**src/rtl/ex_stage.sv**
```systemverilog
// Execute stage: DX operand register with EX/WB forwarding feeding an external function unit, plus the EX/MEM register.
// Optional status register {V,C,N,Z} is built when EX_FLAGS_EN is defined.
module ex_stage (
    input  logic        clk,
    input  logic        rst,
    input  logic        id_valid,
    output logic        id_ready,
    input  logic        flush,
    input  logic [3:0]  id_fs,
    input  logic [4:0]  id_sh,
    input  logic [4:0]  id_aa,
    input  logic [4:0]  id_ba,
    input  logic [4:0]  id_da,
    input  logic        id_rw,
    input  logic        id_sf,
    input  logic [31:0] id_a,
    input  logic [31:0] id_b,
    output logic [3:0]  fu_fs,
    output logic [4:0]  fu_sh,
    output logic [31:0] fu_a,
    output logic [31:0] fu_b,
    input  logic [31:0] fu_f,
    input  logic        fu_v,
    input  logic        fu_c,
    input  logic        fu_n,
    input  logic        fu_z,
    output logic        ex_valid,
    output logic [31:0] ex_f,
    output logic [4:0]  ex_da,
    output logic        ex_rw,
    input  logic        mem_ready,
    input  logic        wb_rw,
    input  logic [4:0]  wb_da,
    input  logic [31:0] wb_d,
    output logic [3:0]  ex_flags
);

    logic        dx_valid_r;
    logic [3:0]  dx_fs_r;
    logic [4:0]  dx_sh_r;
    logic [4:0]  dx_aa_r;
    logic [4:0]  dx_ba_r;
    logic [4:0]  dx_da_r;
    logic        dx_rw_r;
    logic        dx_sf_r;
    logic [31:0] dx_a_r;
    logic [31:0] dx_b_r;

    logic        ex_valid_r;
    logic [31:0] ex_f_r;
    logic [4:0]  ex_da_r;
    logic        ex_rw_r;

    logic        x_adv_s;
    logic        accept_s;
    logic [31:0] fwd_a_s;
    logic [31:0] fwd_b_s;

    // EX/MEM wins over WB because it holds the younger result; register 0 never forwards.
    function automatic logic [31:0] fwd_sel(
        input logic [4:0]  src,
        input logic [31:0] stored,
        input logic        e_valid,
        input logic        e_rw,
        input logic [4:0]  e_da,
        input logic [31:0] e_f,
        input logic        w_rw,
        input logic [4:0]  w_da,
        input logic [31:0] w_d
    );
        logic [31:0] res;
        if ((src != 5'd0) && e_valid && e_rw && (e_da == src)) begin
            res = e_f;
        end else if ((src != 5'd0) && w_rw && (w_da == src)) begin
            res = w_d;
        end else begin
            res = stored;
        end
        return res;
    endfunction

    // Handshake and forwarded operand selection.
    always_comb begin
        x_adv_s  = !ex_valid_r || mem_ready;
        id_ready = !dx_valid_r || x_adv_s;
        accept_s = id_valid && id_ready && !flush;
        fwd_a_s  = fwd_sel(dx_aa_r, dx_a_r, ex_valid_r, ex_rw_r, ex_da_r, ex_f_r, wb_rw, wb_da, wb_d);
        fwd_b_s  = fwd_sel(dx_ba_r, dx_b_r, ex_valid_r, ex_rw_r, ex_da_r, ex_f_r, wb_rw, wb_da, wb_d);
    end

    assign fu_fs    = dx_fs_r;
    assign fu_sh    = dx_sh_r;
    assign fu_a     = fwd_a_s;
    assign fu_b     = fwd_b_s;
    assign ex_valid = ex_valid_r;
    assign ex_f     = ex_f_r;
    assign ex_da    = ex_da_r;
    assign ex_rw    = ex_rw_r;

    // DX register: flush kills the held op; a stalled op keeps refreshing operands so a passing WB value sticks.
    always_ff @(posedge clk or posedge rst) begin
        if (rst) begin
            dx_valid_r <= 1'b0;
            dx_fs_r    <= 4'd0;
            dx_sh_r    <= 5'd0;
            dx_aa_r    <= 5'd0;
            dx_ba_r    <= 5'd0;
            dx_da_r    <= 5'd0;
            dx_rw_r    <= 1'b0;
            dx_sf_r    <= 1'b0;
            dx_a_r     <= 32'd0;
            dx_b_r     <= 32'd0;
        end else if (flush) begin
            dx_valid_r <= 1'b0;
        end else if (accept_s) begin
            dx_valid_r <= 1'b1;
            dx_fs_r    <= id_fs;
            dx_sh_r    <= id_sh;
            dx_aa_r    <= id_aa;
            dx_ba_r    <= id_ba;
            dx_da_r    <= id_da;
            dx_rw_r    <= id_rw;
            dx_sf_r    <= id_sf;
            dx_a_r     <= id_a;
            dx_b_r     <= id_b;
        end else if (dx_valid_r && x_adv_s) begin
            dx_valid_r <= 1'b0;
        end else if (dx_valid_r) begin
            dx_a_r     <= fwd_a_s;
            dx_b_r     <= fwd_b_s;
        end else begin
            dx_valid_r <= dx_valid_r;
        end
    end

    // EX/MEM register: advances only when downstream can take it.
    always_ff @(posedge clk or posedge rst) begin
        if (rst) begin
            ex_valid_r <= 1'b0;
            ex_f_r     <= 32'd0;
            ex_da_r    <= 5'd0;
            ex_rw_r    <= 1'b0;
        end else if (x_adv_s) begin
            if (dx_valid_r) begin
                ex_valid_r <= 1'b1;
                ex_f_r     <= fu_f;
                ex_da_r    <= dx_da_r;
                ex_rw_r    <= dx_rw_r;
            end else begin
                ex_valid_r <= 1'b0;
            end
        end else begin
            ex_valid_r <= ex_valid_r;
        end
    end

`ifdef EX_FLAGS_EN
    logic [3:0] flags_r;

    // Status register captures the unit's flags only for flag-setting ops leaving DX.
    always_ff @(posedge clk or posedge rst) begin
        if (rst) begin
            flags_r <= 4'b0000;
        end else if (dx_valid_r && x_adv_s && dx_sf_r) begin
            flags_r <= {fu_v, fu_c, fu_n, fu_z};
        end else begin
            flags_r <= flags_r;
        end
    end

    assign ex_flags = flags_r;
`else
    logic unused_flags_s;

    assign unused_flags_s = ^{dx_sf_r, fu_v, fu_c, fu_n, fu_z};
    assign ex_flags       = 4'b0000;
`endif

endmodule

```
**config.mk**
```make
export PLATFORM = asap7
export DESIGN_NAME = ex_stage
export DESIGN_NICKNAME = d
export VERILOG_FILES = /design/src/rtl/ex_stage.sv
export SDC_FILE = /design/constraint.sdc
export NUM_CORES = 1
export LEC_CHECK = 0
export BUFFER_PORTS_ARGS = -buffer_cell BUFx2_ASAP7_75t_R
export CAP_MARGIN = 25
export CORE_MARGIN = 1
export CORE_UTILIZATION = 59
export CORNER = BC
export CTS_BUF_LIST = BUFx4_ASAP7_75t_R BUFx8_ASAP7_75t_R BUFx16f_ASAP7_75t_R
export DETAILED_ROUTE_END_ITERATION = 10
export GPL_ROUTABILITY_DRIVEN = 0
export MAX_ROUTING_LAYER = M5
export PLACE_DENSITY_LB_ADDON = 0.08
export SLEW_MARGIN = 20
export SYNTH_ARGS = -nofsm -noshare
export SYNTH_HDL_FRONTEND = slang
export SYNTH_SLANG_ARGS = --single-unit
```
**constraint.sdc**
```tcl
# times in ps, capacitances in fF
create_clock -name clk -period 667 [get_ports clk]
set_clock_uncertainty 10 [all_clocks]
set_input_delay 33.35 -clock clk [delete_from_list [all_inputs] [get_ports clk]]
set_output_delay 33.35 -clock clk [all_outputs]
set_load 2 [all_outputs]
```
==> results of run 1 <==
==> per-stage QoR <==
step	power, mW	hold WS (ps)	worst slack, ps
5_1_grt	1.377	0.5016	154.0
3_3_place_gp	0.8415	33.95	256.5
3_5_place_dp	0.8461	34.36	256.3
6_report	1.353	2.464	157.0
4_1_cts	1.305	-29.25	170.9
2_1_floorplan	0.7535	19.01	383.6
==> registers in the layout, summed over array words and instances, names as in the netlist, 4 cells and up <==
register,flops
ex_f,32
dx_b_r,32
ex_da,5
fu_sh,5
dx_ba_r,5
fu_fs,4
dx_aa_r,5
dx_da_r,5
dx_a_r,32
==> per-layer routing <==
layer / up-vias / GRT usage [%]
M4: 319 / 5.976
M1: 4898 / -
M3: 1948 / 35.10
M5: 0 / 5.497
M2: 7387 / 38.15
M7: - / -
M6: 0 / -
==> cells by family after synthesis <==
group	synth area share, %
AOI/OAI and AO/OA	35.30
xor gates and xnor gates	2.624
buffers and inverters	10.28
DFF	36.36
other	0.06505
and+or+nand+nor	15.37
==> synthesized netlist by cell type <==
master and count:
XNOR2x2 10, NAND2x1 23, BUFx12f 3, OR5x1 2, BUFx3 6, OR2x2 1
AO222x2 64, OR4x1 2, NOR2x1 5, OA31x2 61, OR3x1 105, BUFx2 92
OA21x2 127, TIELOx1 1, AND5x1 66, TIEHIx1 1, OR3x2 2, NOR2x2 2
NOR3x1 2, BUFx6f 5, XOR2x2 12, AO21x1 1, OAI21x1 1, OA33x2 3
DFFASRHQNx1 129, INVx1 116, OA22x2 64
==> worst min-delay path, delay by kind of cell <==
kind | cells | cell delay, ps
buf+inv | 4 | 51
compound gates | 1 | 18
==> cell type report <==
class	count	area (µm²)
clock buffers	18	5.336
tie cells	133	5.817
clock inverters	14	1.268
multi-input cells	553	71.79
repair buffers	737	54.44
inverters	116	5.118
well taps	110	3.208
fillers	808	27.85
flip-flops and latches	129	48.90
==> worst paths after layout <==
path	startpoint	to	slack, ps	depth (start not counted)
min	id_a[9]	dx_a_r[9]	2	5
max in group asynchronous	rst	dx_a_r[10]	493	8
max reg2reg	dx_aa_r[3]	dx_a_r[13]	237	6
min reg2reg	fu_sh[4]	fu_sh[4]	40	2
min in group asynchronous	rst	dx_a_r[26]	5	7
max	dx_aa_r[3]	fu_a[13]	157	5
==> power by group through the flow <==
stage	registers [mW]	clock network, mW	logic, mW
after global routing	0.358	0.420	0.599
after global placement	0.359	0	0.483
final	0.356	0.410	0.586
after floorplan	0.360	0	0.393
after detailed placement	0.359	0	0.487
after CTS	0.354	0.410	0.541
==> results by group, run 1 <==
Drt
  • Final WL: 4764 µm
  • Router iterations before antenna repair: 6
  • Via count: 14550
  • Routed vias/inst: 8.040
  • Routed len/inst: 2.632 µm
  • Wire length on M3: 2335 µm
  • Routed Antenna Nets: 0
  • DR iter-0 viols: 452
  • Post-route DRC: 0
  • Routed M2 length: 1279 µm
  • Max Used Layer: M5
  • M4 Routed Length: 875 µm

Clocking
  • Post-CTS resize count: 0
  • Clock root buffer: BUFx4
  • H-Tree Depth: 4
  • Hold-fix buffers, CTS: 272
  • Setup bufs post-CTS: 0
  • Total CTS buffers: 17
  • Skew-Pair Late Insertion Delay: 79 ps
  • CTS clk-pin slew, worst paths: 12 ps
  • Sink Count: 129
  • Max Root-Sink Buffers: 2
  • TritonCTS clock tree: built

Setup path
  • CP max-delay cell: NOR2x2
  • Worst path required time: 624 ps
  • CP Max Fanout: 33
  • Worst path arrival time: 467 ps
  • Top delay family on crit path: simple AND/OR/NAND/NOR gates
  • Slowest stage delay, CP: 105 ps
  • Crit path capture type: primary output
  • CP Cell Sequence: AND5x1, OR5x1, NOR2x2, OA31x2, BUFx2
  • Crit path launch type: flop
  • Worst Path Class, Setup: flop to primary output
  • WP buf/inv: 1

Timing
  • Slew Limit Headroom: 31.56%
  • RSZ-0062 raised after global routing: false
  • Slew Viols, Final: 0
  • Fmax: 1.961 GHz
  • Clock period minus worst slack: 510.0 ps
  • Final TNS setup: 0 ps
  • Final setup viols: 0
  • Final Cycle Share: 76.46%
  • Slew of the pin with the lowest slew margin: 219.0 ps
  • Final hold vios: 0

Finish
  • Fin cells: 1810
  • Area growth, synth to finish: 45.65%
  • Cell area after layout: 195.9 µm²
  • ANT cells: 0
  • Commonest non-fill, non-tap cell in the layout: BUFx2
  • Share of layout cells above drive strength 1: 65.82%
  • Final core occ: 87.55%
  • Most frequent cells in the layout: 728 x BUFx2, 129 x DFFASRHQNx1, 129 x TIEHIx1
  • Final net count: 1856

Global routing
  • Global route overflow: 0
  • Largest net degree at the start of global routing: 75
  • Number of global-route vias before repair: 12210
  • GRT Util Overall: 22.49%
  • First-pass GRT wire length: 6341 µm

Die
  • Row cnt: 55
  • Die X: 17.10 µm
  • Core Box Area: 223.7 µm²
  • Die height: 17.10 µm
  • Die area: 292.3 µm²
  • Initial Util: 60.11%
  • Io pins: 286

Yosys
  • Synth cell types: 27
  • Mapped Cells: 906
  • Synth Register Bits: 129
  • Post-synth design cell area: 134.5 µm²
  • Yosys warns: 1
  • Yosys top cell by area: DFFASRHQNx1
  • Top-area cell type share of the netlist area: 36.36%
  • Seq/Total Area, Yosys: 36.36%
  • Synth top area cells: DFFASRHQNx1 36%, OA31x2 9.9%, OA21x2 9.6%, AO222x2 8.3%, OA22x2 6.9%
  • Avg Inst Size Synth: 0.1484 µm²

Power and ir drop
  • Int Pwr: 0.8748 mW
  • Combinational share of power: 43.3%
  • Switching Fraction: 35.32%
  • Psw: 0.4778 mW
  • Leak pwr: 110.0 nW
  • Clock Power Share: 30.3%
  • Worst VDD drop: 0.003647 V
  • Power per cell area: 6906 nW/µm²
  • Sequential share of power: 26.3%

Hold path
  • Hold Crit Class: primary input to flop

Flow run
  • Number of max-cap violations: 0

Placement
  • Buffers on Ports: 276
  • Placed Area: 156.0 µm²
  • Hpwl dp: 2480 µm
  • # placed instances: 1324

Run status
  • Status: complete, no violations
Power figures use the tool's default switching activity.
==> run 2: changes to the inputs <==
- ABC_AREA: default -> 1
- CORE_UTILIZATION: 59 -> 56
- clock period: 667 -> 500 ps (I/O delays scaled with it)
==> results by group, run 2 <==
Timing
  • Fmax: 2.029 GHz
  • Clock period minus worst slack: 492.8 ps
  • Final hold vios: 0
  • Final setup viols: 0
  • RSZ-0062 raised after global routing: false
  • Slew of the pin with the lowest slew margin: 259.4 ps
  • Slew Limit Headroom: 18.93%
  • Final TNS setup: 0 ps
  • Slew Viols, Final: 0
  • WHS: 0.6643 ps
  • Final Cycle Share: 98.56%

Global routing
  • GRT M4 Usage: 4.277%
  • Largest net degree at the start of global routing: 66
  • M3 Use GR: 29.68%
  • GR peak layer: M2
  • Global route overflow: 0
  • GRT Util Overall: 18.67%
  • First-pass GRT wire length: 6309 µm
  • Number of global-route vias before repair: 12630
  • GRT M2 Usage: 31.78%

Yosys
  • Post-synth top cells: 188 x INVx1, 154 x NAND2x1, 132 x OAI21x1
  • Post-synthesis simple-gate area fraction: 31.87%
  • Async SR Flop Fraction: 100.0%
  • Avg Inst Size Synth: 0.1263 µm²
  • Main flop type after synthesis: DFFASRHQNx1
  • Top-area cell type share of the netlist area: 32.31%
  • Seq/Total Area, Yosys: 32.31%
  • Adder-cell share of the synthesized area: 0%
  • Largest family of logic cells by synthesized area: simple AND/OR/NAND/NOR gates
  • Count leader, synth: INVx1
  • Synth Register Bits: 129
  • Yosys warns: 1
  • Complex-gate fraction of the synthesized area: 22.72%
  • Post-synth design cell area: 151.3 µm²
  • Synth top area cells: DFFASRHQNx1 32%, NAND3x1 14%, OAI21x1 10%, NAND2x1 8.9%, AO21x1 7.1%
  • Yosys top cell by area: DFFASRHQNx1
  • Xor/xnor share of the synthesized area: 2.601%
  • Synth cell types: 26
  • Mapped Cells: 1198

Die
  • Die area: 340.0 µm²
  • Core Box Area: 265.1 µm²
  • Die height: 18.44 µm
  • Io pins: 286
  • Die X: 18.44 µm
  • Row cnt: 60
  • Initial Util: 57.10%

Finish
  • Most frequent cells in the layout: 926 x BUFx2, 187 x INVx1, 154 x NAND2x1
  • Final net count: 2369
  • Number of filler cells placed in the layout: 941
  • ANT cells: 0
  • Final core occ: 87.04%
  • Commonest non-fill, non-tap cell in the layout: BUFx2
  • Area growth, synth to finish: 52.45%
  • Share of layout cells above drive strength 1: 48.85%

Drt
  • Routed vias/inst: 6.592
  • Wire length on M3: 2575 µm
  • Routed M2 length: 1480 µm
  • Final WL: 4866 µm
  • Router iterations before antenna repair: 6
  • Routed Antenna Nets: 0
  • Post-route DRC: 0
  • Via count: 15380
  • M4 Routed Length: 616 µm
  • DR iter-0 viols: 330
  • Routed len/inst: 2.086 µm

Hold path
  • Hold path endpoint: dx_a_r[22]
  • Hold path depth: 7
  • Hold Crit Class: primary input to flop
  • Origin of the worst min-delay path: wb_d[22]

Setup path
  • Worst path most repeated cell: NAND2x1
  • Path depth of the worst reg2reg path: 9
  • Worst path arrival time: 458 ps
  • FF-to-FF Start: dx_aa_r[0]
  • CP Max Fanout: 33
  • R2r setup slk: 87 ps
  • CP startpoint: dx_aa_r[0]
  • Crit path capture type: primary output
  • Worst Path Class, Setup: flop to primary output
  • Worst path required time: 465 ps
  • R2r endpoint: dx_a_r[28]
  • CP Cell Sequence: NAND2x1, NOR3x1, NOR2x2, NAND2x2, INVx3, NAND2x1, AND2x2, BUFx2
  • CP max-delay cell: INVx3
  • Slowest stage delay, CP: 81 ps
  • Crit path launch type: flop

Clocking
  • Sink Count: 129
  • Post-CTS resize count: 0
  • Max Root-Sink Buffers: 2
  • H-Tree Depth: 4
  • CTS clk-pin slew, worst paths: 15 ps
  • TritonCTS clock tree: built
  • Total CTS buffers: 17
  • Clock root buffer: BUFx4
  • Skew-Pair Late Insertion Delay: 82 ps

Placement
  • Buffers on Ports: 276
  • Hpwl dp: 2529 µm

Power and ir drop
  • Leak pwr: 124.5 nW
  • Final Power: 2.049 mW
  • Worst VDD drop: 0.004680 V
  • Power per cell area: 8883 nW/µm²

Run status
  • Status: complete, no violations

Flow run
  • Number of max-cap violations: 0
-- run 2: cell count changes after synthesis, sizes merged, moves of 66 or more --
| cell | before | now |
|---|---|---|
| NAND2 | 23 | 158 |
| OAI21 | 1 | 132 |
| AOI21 | 0 | 66 |
| INV | 116 | 193 |
| NOR2 | 7 | 77 |
| OA21 | 127 | 6 |
| AO21 | 1 | 122 |
| AND2 | 0 | 68 |
| NAND3 | 0 | 130 |
| AND5 | 66 | 0 |
| OR3 | 107 | 0 |
-- run 2: repair_timing --
action,CTS,global route
endpoints found under the hold margin,251,122
hold buffers,340,310
setup buffers,0,0
-- run 2: layer usage --
layer / share of wire [%] / vias to the layer above
M6: 0 / 0
M5: 4.0 / 0
M3: 53 / 1452
M7: 0 / -
M2: 30 / 8057
M4: 13 / 226
M1: - / 5644
-- run 2: layout make-up --
type	count	area, µm²	share of cell area (%)
Multi-Input combinational cell	786	86.74	37.59
Timing Repair Buffer	940	69.49	30.12
Tie cell	133	5.817	2.521
Inverter	193	8.573	3.716
Sequential cell	129	48.90	21.20
Clock inverter	14	2.289	0.9922
Tap cell	120	3.499	1.517
Clock buffer	18	5.409	2.345
-- run 2: worst max-delay path by stage --
| stage | end | slack (ps) | cells past startpoint |
|---|---|---|---|
| after detailed placement | fu_b[11] | 111 | 9 |
| after CTS | fu_b[14] | 24 | 9 |
| after global routing | fu_a[28] | 4 | 8 |
| final | fu_a[28] | 7 | 8 |
| after floorplan | dx_a_r[0] | 225 | 1 |
| after global placement | fu_b[12] | 113 | 8 |
-- run 2: report_power, final --
part,switching [mW],internal [mW],leakage [nW],total [mW]
sequential,0.0747,0.420,14.6,0.494
combinational,0.504,0.482,103,0.986
clock,0.226,0.344,6.59,0.569
-- run 2: logic make-up (layout without fill, tap and decap cells) --
group / count (synthesis) / in the layout
AO/OA/AOI/OAI: 326 / 326
XOR/XNOR: 24 / 24
buffers and inverters: 281 / 1165
flip-flops: 129 / 129
other: 2 / 133
AND/OR/NAND/NOR: 436 / 436
-- run 2: metrics by stage --
stage	worst slack, ps	cells	cell area [µm²]
detailed placement	111.4	1651	175.6
finish	7.200	2333	230.7
global placement	113.3	1649	175.0
CTS	23.58	2023	208.1
floorplan	225.0	1329	157.1
global route	4.398	2333	230.7
-- run 2: critical path: cells and delay by family (launching register included) --
family | cells | cell delay, ps
DFF | 1 | 63
and+or+nand+nor | 6 | 186
buffers and inverters | 2 | 96
==> run 3: changes to the inputs <==
- clock period: 500 -> 480 ps (I/O delays scaled with it)
==> results by group, run 3 (same netlist as run 2, synthesis figures left out) <==
Finish
  • Area growth, synth to finish: 52.47%
  • Most frequent cells in the layout: 929 x BUFx2, 187 x INVx1, 154 x NAND2x1
  • Share of layout cells above drive strength 1: 48.96%
  • Fin cells: 2338
  • Commonest non-fill, non-tap cell in the layout: BUFx2
  • ANT cells: 0
  • Final net count: 2374

Setup path
  • Worst path required time: 446 ps
  • CP Cell Sequence: XOR2x2, NAND2x1, NOR2x1, BUFx6f, NAND3x1, NAND3x1, AND2x2, BUFx2
  • CP max-delay cell: DFFASRHQNx1
  • FF-to-FF Start: dx_ba_r[1]
  • Crit path capture type: primary output
  • Worst path arrival time: 394 ps
  • CP Max Fanout: 17
  • CP startpoint: dx_ba_r[1]
  • Worst path most repeated cell: NAND3x1
  • Crit path launch type: flop
  • Slowest stage delay, CP: 67 ps
  • Worst Path Class, Setup: flop to primary output

Global routing
  • GRT Util Overall: 18.90%
  • Number of global-route vias before repair: 12770
  • First-pass GRT wire length: 6397 µm
  • Global route overflow: 0
  • Largest net degree at the start of global routing: 70

Drt
  • Post-route DRC: 0
  • Routed Antenna Nets: 0
  • Max Used Layer: M5
  • Final WL: 4941 µm
  • Routed M2 length: 1480 µm
  • DR iter-0 viols: 216
  • Router iterations before antenna repair: 6
  • Via count: 15280
  • Routed vias/inst: 6.534
  • Wire length on M3: 2596 µm
  • M4 Routed Length: 638 µm
  • Routed len/inst: 2.113 µm

Power and ir drop
  • Worst VDD drop: 0.004998 V
  • Leak pwr: 124.5 nW
  • Power per cell area: 9226 nW/µm²

Timing
  • Slew of the pin with the lowest slew margin: 222.8 ps
  • Slew Limit Headroom: 30.36%
  • WHS: -0.004961 ps
  • Slew Viols, Final: 0
  • Final setup viols: 0
  • Final Cycle Share: 89.23%
  • Final hold vios: 1
  • Fmax: 2.335 GHz
  • Clock period minus worst slack: 428.3 ps
  • Final TNS setup: 0 ps
  • Worst Setup Slack, final: 51.71 ps
  • RSZ-0062 raised after global routing: false

Die
  • Row cnt: 60
  • Initial Util: 57.10%
  • Die area: 340.0 µm²
  • Die X: 18.44 µm
  • Core Box Area: 265.1 µm²
  • Die height: 18.44 µm
  • Io pins: 286

Placement
  • Pre-CTS WS: 152.9 ps
  • # placed instances: 1653
  • Buffers on Ports: 276
  • Hpwl dp: 2549 µm

Clocking
  • TritonCTS clock tree: built
  • Clock root buffer: BUFx4
  • Hold-fix buffers, CTS: 340
  • H-Tree Depth: 4
  • CTS clk-pin slew, worst paths: 14 ps
  • Max Root-Sink Buffers: 2
  • Total CTS buffers: 17
  • Setup bufs post-CTS: 0
  • Skew-Pair Late Insertion Delay: 80 ps
  • Sink Count: 129
  • Post-CTS resize count: 0

Run status
  • Failing checks: hold timing
  • Status: finished, violations left

Flow run
  • Number of max-cap violations: 0

Hold path
  • Origin of the worst min-delay path: wb_d[22]
  • Hold Crit Class: primary input to flop
[run 3: through the flow]
step / total power, mW / instance area [µm²] / util (%) / hold slack, ps
2_1_floorplan: 1.158 / 157.1 / - / 9.663
3_3_place_gp: 1.326 / 175.1 / 66.07 / 23.08
3_5_place_dp: 1.334 / 175.5 / 66.19 / 23.33
4_1_cts: 2.020 / 207.9 / 78.44 / -41.08
5_1_grt: 2.180 / 230.7 / 87.05 / 0.04199
6_report: 2.129 / 230.7 / 87.05 / -0.004961
[run 3: report_power, final]
part | total [mW] | switching [mW] | internal [mW]
combinational | 1.02 | 0.526 | 0.496
sequential | 0.514 | 0.0767 | 0.437
clock | 0.593 | 0.237 | 0.356
[run 3: metal layers]
layer	track usage [%]	vias up
M7	-	-
M4	3.935	230
M3	29.84	1414
M2	32.86	7981
M5	4.359	0
M1	-	5651
M6	-	0
[run 3: final timing paths]
path	to	slack [ps]	depth (start not counted)
worst min-delay path	dx_a_r[22]	-0.005	7
worst max-delay path	fu_b[1]	52	8
worst min register to register	ex_da[4]	39	2
min in group asynchronous	ex_f[11]	12	8
worst max register to register	dx_b_r[2]	141	9
max in group asynchronous	ex_f[31]	384	8
[run 3: cell type report]
type / count / area (µm²)
Multi-Input combinational cell: 786 / 86.74
Timing Repair Buffer: 945 / 69.53
Sequential cell: 129 / 48.90
Fill cell: 969 / 34.32
Inverter: 193 / 8.573
Tie cell: 133 / 5.817
Clock buffer: 18 / 5.409
Tap cell: 120 / 3.499
Clock inverter: 14 / 2.274
[run 3: worst max-delay path, delay by kind of cell, from the launching register on]
kind	cells	cell delay (ps)
buffers and inverters	2	56
flip-flops	1	67
XOR/XNOR	1	33
AND/OR/NAND/NOR	5	131
